## src/rtl/fire_layer_sequencer.sv

```systemverilog
// Runs squeeze -> expand1 -> expand3 in turn, streaming each layer's samples
// into the writeback RAM and trapping short, long or hung layers in ERR.
module fire_layer_sequencer #(
    parameter int SAMPLES    = 256,
    parameter int GAP_CYCLES = 2,
    parameter int MAX_CYCLES = 1048576,
    parameter int ADDR_W     = 10
) (
    input  logic              clk,
    input  logic              rst,
    input  logic              start,
    input  logic [2:0]        layer_sample,
    input  logic [2:0]        layer_finish,
    input  logic              ram_ready,
    output logic [2:0]        layer_en,
    output logic [2:0]        ram_feedback,
    output logic              wr_req,
    output logic [ADDR_W+1:0] wr_addr,
    output logic [1:0]        cur_layer,
    output logic              busy,
    output logic              done,
    output logic              error
);
    localparam int CNT_W = ADDR_W + 1;
    localparam int WD_W  = $clog2(MAX_CYCLES + 1);
    localparam int GAP_W = (GAP_CYCLES > 1) ? $clog2(GAP_CYCLES) : 1;

    typedef enum logic [2:0] {IDLE, RUN, ACK, GAP, DONE, ERR} state_t;

    state_t            state, state_n;
    logic [1:0]        layer_q, layer_n;
    logic [CNT_W-1:0]  count, count_n, count_upd;
    logic [WD_W-1:0]   wd, wd_n, wd_upd;
    logic [GAP_W-1:0]  gap, gap_n;
    logic              wr_vld_p1, wr_vld_n;
    logic [ADDR_W+1:0] wr_addr_p1, wr_addr_n;
    logic              smp, fin, overrun, leave_gap;

    function automatic logic [CNT_W-1:0] sat_inc_cnt(input logic [CNT_W-1:0] v);
        return (&v) ? v : v + CNT_W'(1);
    endfunction

    function automatic logic [WD_W-1:0] sat_inc_wd(input logic [WD_W-1:0] v);
        return (&v) ? v : v + WD_W'(1);
    endfunction

    always_comb begin
        state_n   = state;
        layer_n   = layer_q;
        count_n   = count;
        wd_n      = wd;
        gap_n     = gap;
        wr_vld_n  = 1'b0;
        wr_addr_n = wr_addr_p1;
        smp       = layer_sample[layer_q];
        fin       = layer_finish[layer_q];
        overrun   = 1'b0;
        leave_gap = 1'b0;
        count_upd = count;
        wd_upd    = sat_inc_wd(wd);

        case (state)
            IDLE: begin
                if (start) begin
                    layer_n = 2'd0;
                    count_n = '0;
                    wd_n    = '0;
                    state_n = RUN;
                end
            end
            RUN: begin
                wd_n = wd_upd;
                // A sample is folded into the count before any finish in the same cycle is judged
                if (smp) begin
                    if (count >= CNT_W'(SAMPLES)) begin
                        overrun = 1'b1;
                    end else begin
                        count_upd = sat_inc_cnt(count);
                        wr_vld_n  = 1'b1;
                        wr_addr_n = {layer_q, count[ADDR_W-1:0]};
                    end
                end
                count_n = count_upd;
                if (overrun || wd_upd >= WD_W'(MAX_CYCLES)) begin
                    state_n = ERR;
                end else if (fin) begin
                    state_n = (count_upd == CNT_W'(SAMPLES)) ? ACK : ERR;
                end
            end
            ACK: begin
                gap_n = '0;
                if (GAP_CYCLES == 0) leave_gap = 1'b1;
                else                 state_n   = GAP;
            end
            GAP: begin
                if (gap >= GAP_W'(GAP_CYCLES - 1)) leave_gap = 1'b1;
                else                               gap_n     = gap + GAP_W'(1);
            end
            DONE:    state_n = IDLE;
            ERR:     state_n = ERR;
            default: state_n = IDLE;
        endcase

        if (leave_gap) begin
            if (layer_q < 2'd2) begin
                layer_n = layer_q + 2'd1;
                count_n = '0;
                wd_n    = '0;
                state_n = RUN;
            end else begin
                state_n = DONE;
            end
        end
    end

    // p1: write strobe and address registered one cycle after the sample
    always_ff @(posedge clk) begin
        if (rst) begin
            state      <= IDLE;
            layer_q    <= 2'd0;
            count      <= '0;
            wd         <= '0;
            gap        <= '0;
            wr_vld_p1  <= 1'b0;
            wr_addr_p1 <= '0;
        end else begin
            state      <= state_n;
            layer_q    <= layer_n;
            count      <= count_n;
            wd         <= wd_n;
            gap        <= gap_n;
            wr_vld_p1  <= wr_vld_n;
            wr_addr_p1 <= wr_addr_n;
        end
    end

    assign layer_en     = (state == RUN) ? (3'(ram_ready) << layer_q) : 3'b000;
    assign ram_feedback = (state == ACK) ? (3'b001 << layer_q) : 3'b000;
    assign wr_req       = wr_vld_p1 & (state != ERR);
    assign wr_addr      = wr_addr_p1;
    assign cur_layer    = layer_q;
    assign busy         = (state == RUN) || (state == ACK) || (state == GAP) || (state == DONE);
    assign done         = (state == DONE);
    assign error        = (state == ERR);

endmodule
```

## config.mk

```make
export PLATFORM = ihp-sg13g2
export DESIGN_NAME = fire_layer_sequencer
export DESIGN_NICKNAME = d
export VERILOG_FILES = /design/src/rtl/fire_layer_sequencer.sv
export SDC_FILE = /design/constraint.sdc
export NUM_CORES = 1
export LEC_CHECK = 0
export CORE_MARGIN = 20
export CORE_UTILIZATION = 50
export CTS_CLUSTER_DIAMETER = 80
export DETAILED_ROUTE_END_ITERATION = 8
export DONT_BUFFER_PORTS = 1
export GPL_ROUTABILITY_DRIVEN = 0
export PLACE_DENSITY = 0.76
export SLEW_MARGIN = 20
export SYNTH_ARGS = -nofsm -noshare
export SYNTH_HDL_FRONTEND = slang
export SYNTH_SLANG_ARGS = --single-unit
```

## constraint.sdc

```tcl
create_clock -name clk -period 2.2 [get_ports clk]
set_clock_uncertainty 0.2 [all_clocks]
set_input_delay 0.11 -clock clk [delete_from_list [all_inputs] [get_ports clk]]
set_output_delay 0.11 -clock clk [all_outputs]
set_load 0.01 [all_outputs]
```

==> flow_metrics.tcl <==
set metrics [dict create \
    grt_first_pass_wirelength_um 14900 \
    drive_gt1_frac 0.0374 \
    io_buffers 0 \
    clock_latency_ps 230 \
    min_period_over_period 0.813 \
    syn_area_per_cell_sq_um 15.5 \
    first_global_vias 2480 \
    cts_setup_buffers 0 \
    crit_arrival_ps 1680 \
    coreArea_sq_um 9480 \
    tightest_slew_ps 382 \
    dp_hpwl_um 7170 \
    wl_per_cell_um 23.3 \
    ys_types 32 \
    viasPerCell 6.05 \
    fillers 550 \
    critPathKind "in2reg" \
    dp_cells 382 \
    ios 34 \
    reg2reg_to "wd[0]" \
    crit_required_ps 2090 \
    worstReg2RegStart "wd[2]" \
    yosysTopAreaCellShare 0.492 \
    power.density_nw_per_um2 312 \
    ys_top_cells_by_area "dfrbpq_1, a21oi_1, nand2_1" \
    slew_headroom 0.848 \
    dr.pass1.iters 4 \
    layout.cells.non_filler 401 \
    antenna_left 0 \
    numCtsBuffers 9 \
    synth.largest_area_cell "dfrbpq_1" \
    tritoncts "built" \
    rsz0062_at_grt "no" \
    crit_fanout 8 \
    maxSlewViolCount 0 \
    rows 25 \
    fin_nets 408 \
    hold_viol 0 \
    endpoint_kind "flip-flop" \
    drt_iter0_markers 112 \
    cp-start-kind "primary input" \
    area_growth_syn_to_layout_pct 11.5 \
    syn_inst 328 \
    antenna_found_initial 0 \
    yosysSeqAreaShare 0.492 \
    hold_start "start" \
    grtUsageTotal 0.0660 \
    max_freq_mhz 559 \
    nWellTaps 0 \
    r2r_slack_ps 440 \
    min_to "count[5]" \
    cts-htree-levels 3 \
    die_y_um 141 \
    overflow 0 \
    drt_wl_total_um 9340 \
    hold_depth 3 \
    irDropWorstVdd_v 0.00321 \
    start_util 0.536 \
    fp.dieW_um 141 \
    cts.sinks 51 \
    cts_buffer_depth 2 \
    rr_worst_depth 6 \
    grt_max_degree 22 \
    synthesis.area_sq_um 5080 \
    drv_cap 0 \
    route.detailed.drc 0 \
    yosysWarnings 1 \
    period_needed_ps 1790 \
    leakage_nw 250 \
    drv_fanout 0 \
    num_vias 2425 \
    num_antenna_cells 0 \
    final-setup-viol-count 0 \
    die_area_sq_um 19800 \
    ys_ff_latch 51 \
    hold_class "in2reg" \
    yosys_most_used_dff "dfrbpq_1" \
    cts-root-buf "buf_4" \
    final_cell_mix "dfrbpq_1, tiehi, nand2_1, a21oi_1, o21ai_1" \
    path_clk_slew_ps 50 \
    tns_ps 0 \
    status "completed" \
]
worst max-delay path: stages:
cell	delay (ps)
dlygate4sd3_1	360
buf_1	150
buf_1	190
buf_1	180
or2_1	240
nand2b_1	300
o21ai_1	170
metrics by stage:
stage | hold slack (ps) | utilization | instance area [sq um] | power (mW) | worst slack, ps
6_report | 34.5 | 0.598 | 5670 | 1.77 | 412
2_1_floorplan | 37.9 | - | 5440 | 1.38 | 776
5_1_grt | 32.0 | 0.598 | 5670 | 1.82 | 295
4_1_cts | 8.51 | 0.595 | 5640 | 1.77 | 468
3_3_place_gp | -28.3 | 0.575 | 5450 | 1.41 | 560
3_5_place_dp | -27.1 | 0.575 | 5450 | 1.41 | 502
final cells by class:
cell class | instances | area (sq um) | share of cell area
repair buffers | 23 | 187 | 0.0330
flip-flops and latches | 51 | 2500 | 0.441
inverters | 8 | 43.5 | 0.00768
clock buffers | 9 | 131 | 0.0231
tie cells | 51 | 370 | 0.0653
clock inverters | 5 | 27.2 | 0.00480
multi-input cells | 254 | 2410 | 0.425
cell usage after synthesis, types with 4 or more instances:
library cell and n:
dfrbpq_1 51, nand2_1 44, a21oi_1 39, o21ai_1 31, nor2_1 30, nand3_1 18
and2_1 10, buf_1 9, inv_1 8, nand2b_1 8, nor3_1 8, nand3b_1 7
and3_1 6, mux2_1 6, nor2b_1 6, nand4_1 5, nor4_1 5, a21o_1 4
a22oi_1 4, xnor2_1 4
cell families after synthesis:
kind of cell           share of synthesized area
multiplexers                              0.0214
flip-flops                                 0.492
XOR/XNOR                                  0.0200
AO/OA/AOI/OAI                              0.155
other                                    0.00143
buffers and inverters                     0.0325
AND/OR/NAND/NOR                            0.278
power breakdown:
part | switching [mW] | internal, mW
logic | 0.0968 | 0.0377
clock network | 0.203 | 0.158
registers | 0.00829 | 1.26
what timing repair did:
action,4_1_cts,5_1_grt
hold endpoints to repair,30,0
hold buffers,2,0
gates resized for setup,0,0
flip-flops by register name (all words and copies together), names as in the netlist:
| signal | cells |
|---|---|
| cur_layer | 2 |
| state | 3 |
| count | 11 |
| wr_addr | 12 |
| gap | 1 |
| wd | 21 |
| wr_vld_p1 | 1 |
per-layer routing:
layer	part of all wire	routed length, um	GRT usage	vias to the layer above
Metal1	-	-	-	1282
Metal2	0.52	4860	0.162	1103
Metal3	0.46	4280	0.108	40
Metal4	0.022	202	0	0
Metal5	0	0	0	-
worst max path at each step:
stage                  start         to  cells past startpoint
finish                   rst      wd[6]                      7
global route             rst      wd[4]                      7
CTS                    wd[2]      wd[0]                      6
detailed placement     wd[2]      wd[0]                      6
global placement    state[0]  count[10]                      7
floorplan              wd[2]      wd[0]                      6
No activity file was read; power rests on OpenSTA's default activity.
